[config.mk]
export PLATFORM = ihp-sg13g2
export DESIGN_NAME = dds_bank
export DESIGN_NICKNAME = d
export VERILOG_FILES = /design/src/rtl/dds_pkg.sv /design/src/rtl/dds_channel.sv /design/src/rtl/dds_bank.sv
export SDC_FILE = /design/constraint.sdc
export NUM_CORES = 1
export LEC_CHECK = 0
export ABC_CLOCK_PERIOD_IN_PS = 3250
export BUFFER_PORTS_ARGS = -buffer_cell sg13g2_buf_2
export CORE_MARGIN = 17
export CORE_UTILIZATION = 62
export CTS_CLUSTER_DIAMETER = 60
export DETAILED_ROUTE_END_ITERATION = 10
export PLACE_DENSITY = 0.79
export SYNTH_ARGS = -nofsm -noshare
export SYNTH_HDL_FRONTEND = slang
export SYNTH_HIERARCHICAL = 1
export SYNTH_SLANG_ARGS = --single-unit
[constraint.sdc]
create_clock -name clk -period 3.25 [get_ports clk]
set_clock_uncertainty 0.05 [all_clocks]
set_input_delay 0.65 -clock clk [delete_from_list [all_inputs] [get_ports clk]]
set_output_delay 0.65 -clock clk [all_outputs]
set_load 0.005 [all_outputs]
[src/rtl/dds_pkg.sv]
// Shared encodings for the dds_bank slice: waveform modes, register map, pipeline latency.
// Latency depends on DDS_BANK_SINE_LUT_EN (sine ROM adds one stage).
package dds_pkg;

  typedef enum logic [1:0] {
    MODE_SAW    = 2'd0,
    MODE_SQUARE = 2'd1,
    MODE_TRI    = 2'd2,
    MODE_SINE   = 2'd3
  } mode_e;

  localparam logic [1:0] REG_TW   = 2'd0;
  localparam logic [1:0] REG_OFF  = 2'd1;
  localparam logic [1:0] REG_CTRL = 2'd2;

  localparam int unsigned CTRL_EN_BIT   = 0;
  localparam int unsigned CTRL_MODE_LSB = 1;

`ifdef DDS_BANK_SINE_LUT_EN
  localparam int unsigned LAT = 3;
`else
  localparam int unsigned LAT = 2;
`endif

endpackage

[src/rtl/dds_channel.sv]
// One DDS channel: shadow/active registers, phase accumulator and waveform stage.
// DDS_BANK_SINE_LUT_EN adds a quarter-wave sine ROM stage (all modes delay-balanced).
module dds_channel #(
  parameter int unsigned ACC_W  = 32,
  parameter int unsigned OUT_W  = 8,
  parameter int unsigned LUT_AW = 8
) (
  input  logic             clk,
  input  logic             rst,
  input  logic             wr_en_i,
  input  logic [1:0]       wr_reg_i,
  input  logic [ACC_W-1:0] wr_data_i,
  input  logic             commit_i,
  input  logic             sync_i,
  output logic [OUT_W-1:0] sample_o
);
  import dds_pkg::*;

  if (OUT_W < 2 || OUT_W > ACC_W || LUT_AW < 1 || LUT_AW + 2 > ACC_W) begin : g_bad_cfg
    $error("dds_channel: unsupported ACC_W/OUT_W/LUT_AW combination");
  end

  logic [ACC_W-1:0] sh_tw_q, sh_off_q, act_tw_q, act_off_q;
  logic             sh_en_q, act_en_q;
  mode_e            sh_mode_q, act_mode_q;

  logic [ACC_W-1:0] acc_q, acc_d, off_s1_q;
  logic             en_s1_q;
  mode_e            mode_s1_q;

  logic [OUT_W-1:0] p, wave_d;

  // Non-blocking copy means a same-cycle write stays in the shadow until the next commit.
  always_ff @(posedge clk) begin
    if (rst) begin
      sh_tw_q    <= '0;
      sh_off_q   <= '0;
      sh_en_q    <= 1'b0;
      sh_mode_q  <= MODE_SAW;
      act_tw_q   <= '0;
      act_off_q  <= '0;
      act_en_q   <= 1'b0;
      act_mode_q <= MODE_SAW;
    end else begin
      if (wr_en_i) begin
        case (wr_reg_i)
          REG_TW:   sh_tw_q  <= wr_data_i;
          REG_OFF:  sh_off_q <= wr_data_i;
          REG_CTRL: begin
            sh_en_q   <= wr_data_i[CTRL_EN_BIT];
            sh_mode_q <= mode_e'(wr_data_i[CTRL_MODE_LSB +: 2]);
          end
          default: ;
        endcase
      end
      if (commit_i) begin
        act_tw_q   <= sh_tw_q;
        act_off_q  <= sh_off_q;
        act_en_q   <= sh_en_q;
        act_mode_q <= sh_mode_q;
      end
    end
  end

  always_comb begin
    acc_d = acc_q;
    if (sync_i)        acc_d = '0;
    else if (act_en_q) acc_d = acc_q + act_tw_q;
  end

  // Offset, enable and mode travel with the accumulator so a commit lands coherently.
  always_ff @(posedge clk) begin
    if (rst) begin
      acc_q     <= '0;
      off_s1_q  <= '0;
      en_s1_q   <= 1'b0;
      mode_s1_q <= MODE_SAW;
    end else begin
      acc_q     <= acc_d;
      off_s1_q  <= act_off_q;
      en_s1_q   <= act_en_q;
      mode_s1_q <= act_mode_q;
    end
  end

  assign p = OUT_W'((acc_q + off_s1_q) >> (ACC_W - OUT_W));

  always_comb begin
    wave_d = p;
    case (mode_s1_q)
      MODE_SQUARE: wave_d = {OUT_W{p[OUT_W-1]}};
      MODE_TRI:    wave_d = p[OUT_W-1] ? ~(p << 1) : (p << 1);
      default:     wave_d = p;
    endcase
    if (!en_s1_q) wave_d = '0;
  end

`ifdef DDS_BANK_SINE_LUT_EN
  function automatic logic [OUT_W-2:0] rom_entry(input int unsigned i);
    real a;
    a = (2.0 ** (OUT_W - 1) - 1.0) *
        $sin(3.14159265358979 / 2.0 * (real'(i) + 0.5) / (2.0 ** LUT_AW));
    return (OUT_W-1)'($rtoi(a + 0.5));
  endfunction

  logic [OUT_W-2:0]  rom [2**LUT_AW];
  for (genvar i = 0; i < 2**LUT_AW; i++) begin : g_rom
    localparam logic [OUT_W-2:0] V = rom_entry(i);
    assign rom[i] = V;
  end

  logic [LUT_AW+1:0]  ph_top;
  logic [LUT_AW-1:0]  addr_q;
  logic               neg_q, sine_sel_q;
  logic [OUT_W-1:0]   samp_q, sample_q, sine_val;

  assign ph_top = (LUT_AW+2)'((acc_q + off_s1_q) >> (ACC_W - 2 - LUT_AW));

  always_ff @(posedge clk) begin
    if (rst) begin
      samp_q     <= '0;
      addr_q     <= '0;
      neg_q      <= 1'b0;
      sine_sel_q <= 1'b0;
      sample_q   <= '0;
    end else begin
      samp_q     <= wave_d;
      addr_q     <= ph_top[LUT_AW] ? ~ph_top[LUT_AW-1:0] : ph_top[LUT_AW-1:0];
      neg_q      <= ph_top[LUT_AW+1];
      sine_sel_q <= en_s1_q && (mode_s1_q == MODE_SINE);
      sample_q   <= sine_sel_q ? sine_val : samp_q;
    end
  end

  // Lower half mirrors the upper half about midscale: mid-1-amp == {0, ~amp}.
  assign sine_val = neg_q ? {1'b0, ~rom[addr_q]} : {1'b1, rom[addr_q]};
  assign sample_o = sample_q;
`else
  logic [OUT_W-1:0] sample_q;

  always_ff @(posedge clk) begin
    if (rst) sample_q <= '0;
    else     sample_q <= wave_d;
  end

  assign sample_o = sample_q;
`endif

endmodule

[src/rtl/dds_bank.sv]
// NCH-channel DDS bank with shadowed registers and a common commit/sync.
// Optional sine ROM mode is enabled by defining DDS_BANK_SINE_LUT_EN.
module dds_bank #(
  parameter int unsigned NCH    = 2,
  parameter int unsigned ACC_W  = 32,
  parameter int unsigned OUT_W  = 8,
  parameter int unsigned LUT_AW = 8
) (
  input  logic                     clk,
  input  logic                     rst,
  input  logic                     wr_en,
  input  logic [$clog2(NCH)+1:0]   wr_addr,
  input  logic [ACC_W-1:0]         wr_data,
  input  logic                     commit,
  input  logic                     sync,
  output logic [NCH*OUT_W-1:0]     out,
  output logic                     out_valid
);
  import dds_pkg::*;

  localparam int unsigned CH_W = (NCH > 1) ? $clog2(NCH) : 1;

  if (NCH < 1 || NCH > 16) begin : g_bad_nch
    $error("dds_bank: NCH must be in 1..16");
  end

  logic [CH_W-1:0] wr_ch;
  logic [1:0]      wr_reg;

  assign wr_reg = wr_addr[1:0];

  if (NCH > 1) begin : g_ch_multi
    assign wr_ch = wr_addr[CH_W+1:2];
  end else begin : g_ch_single
    assign wr_ch = '0;
  end

  // Channel indices >= NCH match no instance, so such writes fall away.
  for (genvar k = 0; k < NCH; k++) begin : g_chan
    dds_channel #(
      .ACC_W  (ACC_W),
      .OUT_W  (OUT_W),
      .LUT_AW (LUT_AW)
    ) u_chan (
      .clk       (clk),
      .rst       (rst),
      .wr_en_i   (wr_en && (wr_ch == CH_W'(k))),
      .wr_reg_i  (wr_reg),
      .wr_data_i (wr_data),
      .commit_i  (commit),
      .sync_i    (sync),
      .sample_o  (out[k*OUT_W +: OUT_W])
    );
  end

  logic [LAT-1:0] vld_q, vld_d;

  always_comb begin
    vld_d = {vld_q[LAT-2:0], 1'b1};
  end

  always_ff @(posedge clk) begin
    if (rst) vld_q <= '0;
    else     vld_q <= vld_d;
  end

  assign out_valid = vld_q[LAT-1];

endmodule

==> metrics.txt, run 1 <==
Max Cap Viol=0; Worst slew margin=76.2%; most frequent cells after synthesis=nand2_1 (526), dfrbpq_1 (420), a21oi_1 (316), nor2_1 (194), buf_1 (186); I/O pins=57; nets=3130; Fillers=2847; RD Place Congestion=0.487; IR drop worst, VDD=0.0118 V; Worst Path Max Fanout=5; synthesized instance count=2585; Final setup viols=0; post-DP HPWL=55100 um; FMAX=334 MHz; sequential fraction of the synthesis area=50.9%; H-Tree Level Count=4; DIE HEIGHT=289 um; Tmin final=2990 ps; area leader, netlist=dfrbpq_1; largest cells by area after synthesis=dfrbpq_1 (51%), nand2_1 (9.4%), a21oi_1 (7.1%); # Post-CTS Setup Buffers=0; post-synth cell types=37; share of the synthesized area in the top cell type=50.9%; worst skew pair latency=400 ps; Hold Path Class=flop to flop; total congestion overflow=0; WP data arrival=3220 ps; number of remaining DRC errors=0; initial drt markers=1157; ANT nets after route=0; Die X=289 um; CTS Sinks=420; Setup TNS=0 ps; Vias=18100; drt first pass iters=5; Final Instance Area=47100 um^2; cell row count=67; Crit Path Category=flop to flop; Setup crit start kind=flop; most common cell in the synthesized netlist=nand2_1; flops & latches, synth=420; crit share post-route=92.0%; pin count of the biggest net entering global routing=17; Layout area overhead=16.5%; routed len/inst=23.4 um; GRT Util Overall=11.3%; Final Hold Fails=0; Warnings, synthesis=5; Hold Buf Count CTS=0; Syn Area/Cell=15.6 um^2; max-fanout violation count=1; Worst Setup End Kind=flop; vias in the first global route=17700; WP data required=3480 ps; pwr dens=272 nW/um^2; Port Buffer Count=56; routed wire length=72700 um; failing checks=max-fanout violations; initial antenna violation count=0; Mapped Area=40400 um^2; post-cts resize count=0; P_leak=1360 nW; Antenna Cells=0; dpl cell area=43300 um^2; first-pass GRT wire length=116000 um; CTS clock-pin slew for the worst setup and hold paths=30 ps; Most used DFF post-synth=dfrbpq_1; layout cell share with drive strength beyond 1=5.63%; Initial Util=62.6%; status=complete, but fails checks; CTS tree=done; n_taps=0; worst-case reg-to-reg path depth=15; total die area=83700 um^2; Max Transition Viols Final=0; Inserted Clock Buffers=74; Via density=5.81; deepest clock path buffer count=3; RSZ-0062 raised after global routing=no; worst slew pin tran=596 ps; hold-critical path depth=1; core outline area=64600 um^2; root buffer cell=buf_8
==> sequential cells by signal, summed over array words and instances (netlist names) <==
| signal | count |
|---|---|
| g_chan.u_chan/act_mode_q | 4 |
| g_chan.u_chan/act_off_q | 64 |
| g_chan.u_chan/off_s1_q | 64 |
| g_chan.u_chan/sample_o | 16 |
| vld_q | 2 |
| g_chan.u_chan/sh_off_q | 64 |
| g_chan.u_chan/en_s1_q | 2 |
| g_chan.u_chan/sh_en_q | 2 |
| g_chan.u_chan/acc_q | 64 |
| g_chan.u_chan/sh_tw_q | 64 |
| g_chan.u_chan/act_tw_q | 64 |
| g_chan.u_chan/mode_s1_q | 4 |
| g_chan.u_chan/act_en_q | 2 |
| g_chan.u_chan/sh_mode_q | 4 |
==> layer usage <==
metal | wire length [um] | global-route usage, % | up-vias | part of all wire, %
Metal3 | 29000 | 16.1 | 644 | 40
Metal4 | 4110 | 0.470 | 0 | 5.7
Metal5 | 0 | 0 | - | 0
Metal2 | 39600 | 30.3 | 8042 | 54
Metal1 | - | - | 9383 | -
==> area by class of cell <==
class | instances | area, um^2 | area share, %
Timing Repair Buffer | 228 | 1770 | 3.76
Tie cell | 420 | 3050 | 6.47
Inverter | 59 | 321 | 0.682
Sequential cell | 420 | 20600 | 43.7
Multi-Input combinational cell | 1887 | 17500 | 37.2
Clock inverter | 9 | 67.1 | 0.142
Clock buffer | 86 | 3790 | 8.05
==> placed cells by master (no fill, tap or decap), types with 4 or more instances in the layout <==
cell,count
or4_1,4
tiehi,420
dfrbpq_1,420
a21oi_1,316
and3_1,12
xnor2_1,104
nor4_1,16
mux2_1,10
nand3_1,40
buf_2,60
o21ai_1,96
nand4_1,18
or3_1,10
buf_16,81
nand3b_1,12
buf_8,5
nor3_1,26
nor2_1,194
a22oi_1,32
inv_2,4
or2_1,38
inv_1,62
nand2_1,526
a221oi_1,34
a21o_1,26
or2_2,6
xor2_1,82
nand2b_1,158
or3_2,4
nor2b_1,84
buf_1,167
and2_1,25
nor2_2,6
==> report_power, final <==
group / switching [mW] / internal, mW
Sequential: 0.0254 / 7.08
Clock: 1.67 / 3.74
Combinational: 0.215 / 0.0967
==> stage by stage <==
stage / power [mW] / cells / utilization, % / hold slack [ps] / worst slack [ps]
floorplan: 7.35 / 3002 / - / 205 / 878
CTS: 12.8 / 3109 / 73.0 / 218 / 326
finish: 12.8 / 3109 / 73.0 / 215 / 259
global route: 13.1 / 3109 / 73.0 / 223 / 64.1
global placement: 7.45 / 3014 / 67.0 / 210 / 522
detailed placement: 7.46 / 3014 / 67.0 / 213 / 345
==> cell families after synthesis <==
family          count (synthesis)  synth area share (%)
xor+xnor                      186                  6.68
other cells                     3                0.0538
compound gates                506                  12.2
simple gates                 1185                  24.0
buf+inv                       275                  5.68
flops                         420                  50.9
mux                            10                 0.449
==> worst max-delay path, stage by stage, from the launching register on <==
cell	delay, ps
dfrbpq_1	220
a22oi_1	180
a221oi_1	80
or3_1	240
a221oi_1	330
nand2b_2	200
a221oi_1	140
o21ai_1	230
nor2_2	120
nand4_1	70
nand4_1	200
o21ai_1	300
a21o_1	180
nand3_1	120
xor2_1	150
nor2_2	70
==> path summary, 6_finish.rpt <==
path,from,end,slack (ps)
setup / recovery,g_chan[0].u_chan/act_tw_q[1]$_SDFFE_PP0P_,g_chan[0].u_chan/acc_q[31]$_SDFFE_PP0P_,260
hold reg to reg,g_chan[0].u_chan/act_off_q[10]$_SDFFE_PP0P_,g_chan[0].u_chan/off_s1_q[10]$_SDFF_PP0_,220
hold / removal,g_chan[0].u_chan/act_off_q[10]$_SDFFE_PP0P_,g_chan[0].u_chan/off_s1_q[10]$_SDFF_PP0_,220
setup reg to reg,g_chan[0].u_chan/act_tw_q[1]$_SDFFE_PP0P_,g_chan[0].u_chan/acc_q[31]$_SDFFE_PP0P_,260
Power figures use the tool's default switching activity.
==> run 2: changes to the inputs <==
--- a/config.mk
+++ b/config.mk
@@ -7,6 +7,8 @@
 export LEC_CHECK = 0
 export ABC_CLOCK_PERIOD_IN_PS = 3250
 export BUFFER_PORTS_ARGS = -buffer_cell sg13g2_buf_2
+export CAP_MARGIN = 10
+export CORE_ASPECT_RATIO = 1.1
 export CORE_MARGIN = 17
 export CORE_UTILIZATION = 62
 export CTS_CLUSTER_DIAMETER = 60
==> run 2 against run 1 <==
- the run now ends clean
- global-route usage is 0.32 points lower
- sequential power is essentially flat
- worst setup slack better by 10 ps
- die area is essentially flat
- critical path type unchanged
- largest power group unchanged
==> metrics.txt, run 2 (synthesis gave the netlist of run 1 again) <==
status=completed; pwr dens=254 nW/um^2 (-6.9%); Setup crit start kind=flop; Hold Path Class=flop to flop; nets=3124 (-0.19%); routed len/inst=22.7 um (-3.0%); IR drop worst, VDD=0.0190 V (+60%); pin count of the biggest net entering global routing=9 (-8); ANT nets after route=0 (unchanged); n_taps=0 (unchanged); crit-path max cell delay=430 ps (+100 ps); Via density=5.76 (-0.87%); Hold Buf Count CTS=0 (unchanged); Fillers=2952 (+3.7%); Antenna Cells=0 (unchanged); CTS clock-pin slew for the worst setup and hold paths=30 ps (about the same); RSZ-0062 raised after global routing=no; worst slew pin tran=497 ps (-99.2 ps); GRT Util Overall=11.0% (-0.32 points); Final Hold Fails=0 (unchanged); Max Cap Viol=0 (unchanged); post-cts resize count=0 (unchanged); FMAX=335 MHz (+0.35%); setup ws final=269 ps (+10.5 ps); Inserted Clock Buffers=65 (-12%); WP data arrival=3120 ps (-100 ps); Finished Layout Cells=3094 (-0.48%); initial antenna violation count=0 (unchanged); total congestion overflow=0 (unchanged); max-fanout violation count=0 (-1); Port Buffer Count=56 (unchanged); commonest cells after routing, fill and taps aside=nand2_1 (526), dfrbpq_1 (420), tiehi (420); CTS tree=done; Max Transition Viols Final=0 (unchanged); Die X=278 um (-4.1%); DIE HEIGHT=302 um (+4.3%); hold-critical path depth=1 (unchanged); most common cell after layout, fill and taps aside=nand2_1; routed wire length=70200 um (-3.4%); pre-CTS setup slack=301 ps (-43.4 ps); Vias=17800 (-1.4%); critical path's slowest cell=nand4_1; utilization after layout=71.9% (-1.1 points); I/O pins=57 (unchanged); number of remaining DRC errors=0 (unchanged); vias in the first global route=17400 (-2.0%); drt first pass iters=7 (+2); WHS=220 ps (+5.10 ps); cell row count=70 (+4.5%); H-Tree Level Count=3 (-1); placed cells=3017 (+0.10%); Final setup viols=0 (unchanged); P_leak=1350 nW (-0.32%); Multi-input gate area=17500 um^2 (unchanged); Reg area=20600 um^2 (unchanged); root buffer cell=buf_8; Worst Path Max Fanout=7 (+2); worst-path cell chain=xor2_1 -> nand4_1 -> nor3_1 -> o21ai_1 -> and4_1 -> nor3_1 -> nor2_1 -> a221oi_1 -> nor3_1 -> o21ai_1 -> nand4_1 -> xnor2_1 -> o21ai_1 -> a221oi_1; initial drt markers=1086 (-6.1%); worst skew pair latency=340 ps (-60 ps); Final Instance Area=46200 um^2 (-2.0%); # Post-CTS Setup Buffers=0 (unchanged); Worst Setup End Kind=flop; total die area=83800 um^2 (about the same); layout cell share with drive strength beyond 1=4.95% (-0.68 points); core outline area=64300 um^2 (-0.44%); RD Place Congestion=0.489 (+0.35%); worst-case reg-to-reg path depth=14 (-1); crit share post-route=91.7% (-0.32 points); dpl cell area=43300 um^2 (about the same); CTS Sinks=420 (unchanged); post-DP HPWL=54300 um (-1.4%); Worst slew margin=80.2% (+4.0 points); Setup TNS=0 ps (unchanged); Crit Path Category=flop to flop; Layout area overhead=14.2%; Power, Total=11.7 mW (-8.7%); WP data required=3390 ps (-90 ps); first-pass GRT wire length=113000 um (-2.7%); Tmin final=2980 ps (-10.5 ps); deepest clock path buffer count=3 (unchanged); Initial Util=62.9% (+0.28 points)
run 2: cell types whose count changed in the layout (fill, tap and decap cells not counted), sizes merged:
cell,change
buf,-13
inv,-2
run 2: critical path: cells and delay by family, from the launching register on:
| family | cells | cell delay, ps |
|---|---|---|
| xor gates and xnor gates | 2 | 350 |
| AOI/OAI and AO/OA | 5 | 740 |
| and+or+nand+nor | 7 | 1420 |
| DFF | 1 | 270 |
run 2: final timing paths:
check                                                    from                                  endpoint  slack, ps
setup / recovery      g_chan[0].u_chan/acc_q[17]$_SDFFE_PP0P_   g_chan[0].u_chan/sample_o[5]$_SDFF_PP0_        270
hold / removal    g_chan[0].u_chan/act_off_q[11]$_SDFFE_PP0P_  g_chan[0].u_chan/off_s1_q[11]$_SDFF_PP0_        220
setup reg to reg      g_chan[0].u_chan/acc_q[17]$_SDFFE_PP0P_   g_chan[0].u_chan/sample_o[5]$_SDFF_PP0_        270
hold reg to reg   g_chan[0].u_chan/act_off_q[11]$_SDFFE_PP0P_  g_chan[0].u_chan/off_s1_q[11]$_SDFF_PP0_        220
run 2: cell type report:
cell class	count	share of cell area (%)
Clock buffer	70	6.21
Clock inverter	7	0.106
Inverter	59	0.695
Multi-Input combinational cell	1887	38.0
Sequential cell	420	44.5
Tie cell	420	6.60
Timing Repair Buffer	231	3.85
run 2: metal layers:
metal	global-route usage, %	vias to the layer above	wire (um)	part of all wire, %
Metal1	-	9372	-	-
Metal2	30.2	7910	39900	57
Metal3	15.1	541	26900	38
Metal4	0.503	2	3440	4.9
Metal5	0	-	3	0.0043
run 2: where the power goes:
| part | switching (mW) | internal (mW) |
|---|---|---|
| logic | 0.211 | 0.0963 |
| clock network | 1.49 | 2.81 |
| registers | 0.0252 | 7.07 |
==> run 3: changes to the inputs <==
--- a/config.mk
+++ b/config.mk
@@ -5,6 +5,7 @@
 export SDC_FILE = /design/constraint.sdc
 export NUM_CORES = 1
 export LEC_CHECK = 0
+export ABC_AREA = 1
 export ABC_CLOCK_PERIOD_IN_PS = 3250
 export BUFFER_PORTS_ARGS = -buffer_cell sg13g2_buf_2
 export CAP_MARGIN = 10
@@ -13,7 +14,7 @@
 export CORE_UTILIZATION = 62
 export CTS_CLUSTER_DIAMETER = 60
 export DETAILED_ROUTE_END_ITERATION = 10
-export PLACE_DENSITY = 0.79
+export PLACE_DENSITY = 0.8
 export SYNTH_ARGS = -nofsm -noshare
 export SYNTH_HDL_FRONTEND = slang
 export SYNTH_HIERARCHICAL = 1
==> run 3 against run 2 <==
- sequential power increased by 3.1%
- synthesized cell count rose by 2.0%
- core utilization up 2.6 points
- critical endpoint is now g_chan[0].u_chan/sample_o[6]$_SDFF_PP0_
- highest routed layer unchanged
- first-iteration DRC count shrank 9.3%
- critical path type unchanged
==> metrics.txt, run 3 <==
Warnings, synthesis=5 (unchanged); P_leak=1230 nW (-9.4%); critical path's slowest cell=nand3_1; Most used DFF post-synth=dfrbpq_1; area leader, netlist=dfrbpq_1; RD Place Congestion=0.486 (-0.57%); Initial Util=63.6% (+0.63 points); Mapped Area=38900 um^2 (-3.8%); crit-path max cell delay=240 ps (-190 ps); post-DP HPWL=52700 um (-3.0%); routed wire length=67300 um (-4.2%); Setup TNS=0 ps (unchanged); Worst Path Max Fanout=8 (+1); Metal4 GRT Util=0.502% (-0.0014 points); max-fanout violation count=0 (unchanged); total die area=80900 um^2 (-3.4%); most common cell in the synthesized netlist=a21oi_1; IR drop worst, VDD=0.0104 V (-45%); number of remaining DRC errors=0 (unchanged); share of the synthesized area in the top cell type=52.9% (+2.0 points); Metal2 Usage GRT=28.4% (-1.8 points); CTS clock-pin slew for the worst setup and hold paths=30 ps (about the same); R2R Setup Slk=720 ps (+450 ps); layout cell share with drive strength beyond 1=7.11% (+2.2 points); vias in the first global route=17800 (+2.1%); Vias=18000 (+0.70%); grt peak-use layer=Metal2; Via density=5.57 (-3.3%); RSZ-0062 raised after global routing=no; pre-CTS setup slack=831 ps (+530 ps); # Post-CTS Setup Buffers=0 (unchanged); Inserted Clock Buffers=65 (unchanged); CTS Sinks=420 (unchanged); total congestion overflow=0 (unchanged); Worst Setup End Kind=flop; deepest clock path buffer count=3 (unchanged); Port Buffer Count=56 (unchanged); Metal3 usage=15.5% (+0.40 points); ANT nets after route=0 (unchanged); GRT Util Overall=10.8% (-0.21 points); dpl cell area=42600 um^2 (-1.5%); CTS tree=done; Final setup viols=0 (unchanged); crit share post-route=77.8% (-14 points); Crit Path Category=flop to flop; FMAX=396 MHz (+18%); first-pass GRT wire length=109000 um (-3.3%); cell row count=68 (-2.9%); largest cells by area after synthesis=dfrbpq_1 (53%), a21oi_1 (10%), o21ai_1 (8.7%); drt first pass iters=5 (-2); setup ws final=723 ps (+454 ps); synthesized instance count=2636 (+2.0%); routed len/inst=20.9 um (-8.0%); post-cts resize count=0 (unchanged); Setup crit start kind=flop; most common cell after layout, fill and taps aside=a21oi_1; Max Cap Viol=0 (unchanged); commonest cells after routing, fill and taps aside=a21oi_1 (436), dfrbpq_1 (420), tiehi (420); WP data arrival=2690 ps (-430 ps); n_taps=0 (unchanged); Power, Total=12.3 mW (+4.6%); pin count of the biggest net entering global routing=9 (unchanged); H-Tree Level Count=3 (unchanged); Layout area overhead=17.1%; flops & latches, synth=420 (unchanged); pwr dens=269 nW/um^2 (+6.1%); Hold Buf Count CTS=0 (unchanged); initial drt markers=985 (-9.3%); root buffer cell=buf_8; worst skew pair latency=340 ps (about the same); status=completed; I/O pins=57 (unchanged); worst slew pin tran=401 ps (-95.6 ps); core outline area=61200 um^2 (-4.8%); Syn Area/Cell=14.8 um^2 (-5.7%); DIE HEIGHT=297 um (-1.7%); Final Hold Fails=0 (unchanged); Final Instance Area=45600 um^2 (-1.4%); Hold Path Class=flop to flop; Die X=273 um (-1.7%); sequential fraction of the synthesis area=52.9% (+2.0 points); most frequent cells after synthesis=a21oi_1 (436), dfrbpq_1 (420), inv_1 (401), o21ai_1 (374), nor2_1 (258); nets=3254 (+4.2%); post-synth cell types=32 (-14%); Worst slew margin=84.0% (+3.8 points); WP data required=3410 ps (+20 ps); most frequent CP cell=nand2_1; Tmin final=2530 ps (-454 ps); initial antenna violation count=0 (unchanged); Max Transition Viols Final=0 (unchanged); Antenna Cells=0 (unchanged)
-- run 3: path summary, 6_finish.rpt --
check,from,endpoint,cells after the start
max,g_chan[0].u_chan/acc_q[1]$_SDFFE_PP0P_,g_chan[0].u_chan/sample_o[6]$_SDFF_PP0_,26
min,vld_q[0]$_DFF_P_,vld_q[1]$_SDFF_PP0_,2
max reg2reg,g_chan[0].u_chan/acc_q[1]$_SDFFE_PP0P_,g_chan[0].u_chan/sample_o[6]$_SDFF_PP0_,26
min reg2reg,vld_q[0]$_DFF_P_,vld_q[1]$_SDFF_PP0_,2
-- run 3: critical path, delay by kind of cell (launching register included) --
family                 cells  cell delay (ps)
AND/OR/NAND/NOR           20             1510
flip-flops                 1              220
buffers and inverters      1              190
AO/OA/AOI/OAI              5              430
-- run 3: per-stage QoR --
stage / cells / util [%] / hold slack (ps)
floorplan: 3053 / - / 190
CTS: 3221 / 74.4 / 214
detailed placement: 3147 / 69.6 / 202
global route: 3221 / 74.4 / 227
finish: 3221 / 74.4 / 213
global placement: 3147 / 69.6 / 200
-- run 3: cell families (layout without fill, tap and decap cells) --
| logic type | count (synthesis) | in the layout | share of synthesized area, % |
|---|---|---|---|
| AOI/OAI and AO/OA | 828 | 828 | 19.4 |
| xor gates and xnor gates | 76 | 76 | 2.84 |
| DFF | 420 | 420 | 52.9 |
| and+or+nand+nor | 777 | 777 | 16.4 |
| other | 3 | 420 | 0.0560 |
| buffers and inverters | 532 | 700 | 8.35 |
-- run 3: layer usage --
metal / vias to the layer above / routed length, um / share of wire [%]
Metal3: 499 / 26100 / 39
Metal1: 9576 / - / -
Metal2: 7869 / 38100 / 57
Metal4: 6 / 3060 / 4.5
Metal5: - / 14 / 0.021
-- run 3: report_power, final --
part | switching [mW] | internal [mW] | total, mW
clock | 1.48 | 2.85 | 4.33
sequential | 0.0776 | 7.24 | 7.32
combinational | 0.423 | 0.182 | 0.605
total | 1.98 | 10.3 | 12.3
-- run 3: cell type report --
class                      count  area, um^2
sequential                   420       20600
timing repair buffer         218        1690
inverter                     408        2240
clock buffer                  69        2910
fill                        2772       15600
tie                          420        3050
clock inverter                 5        34.5
multi-input combinational   1681       15000
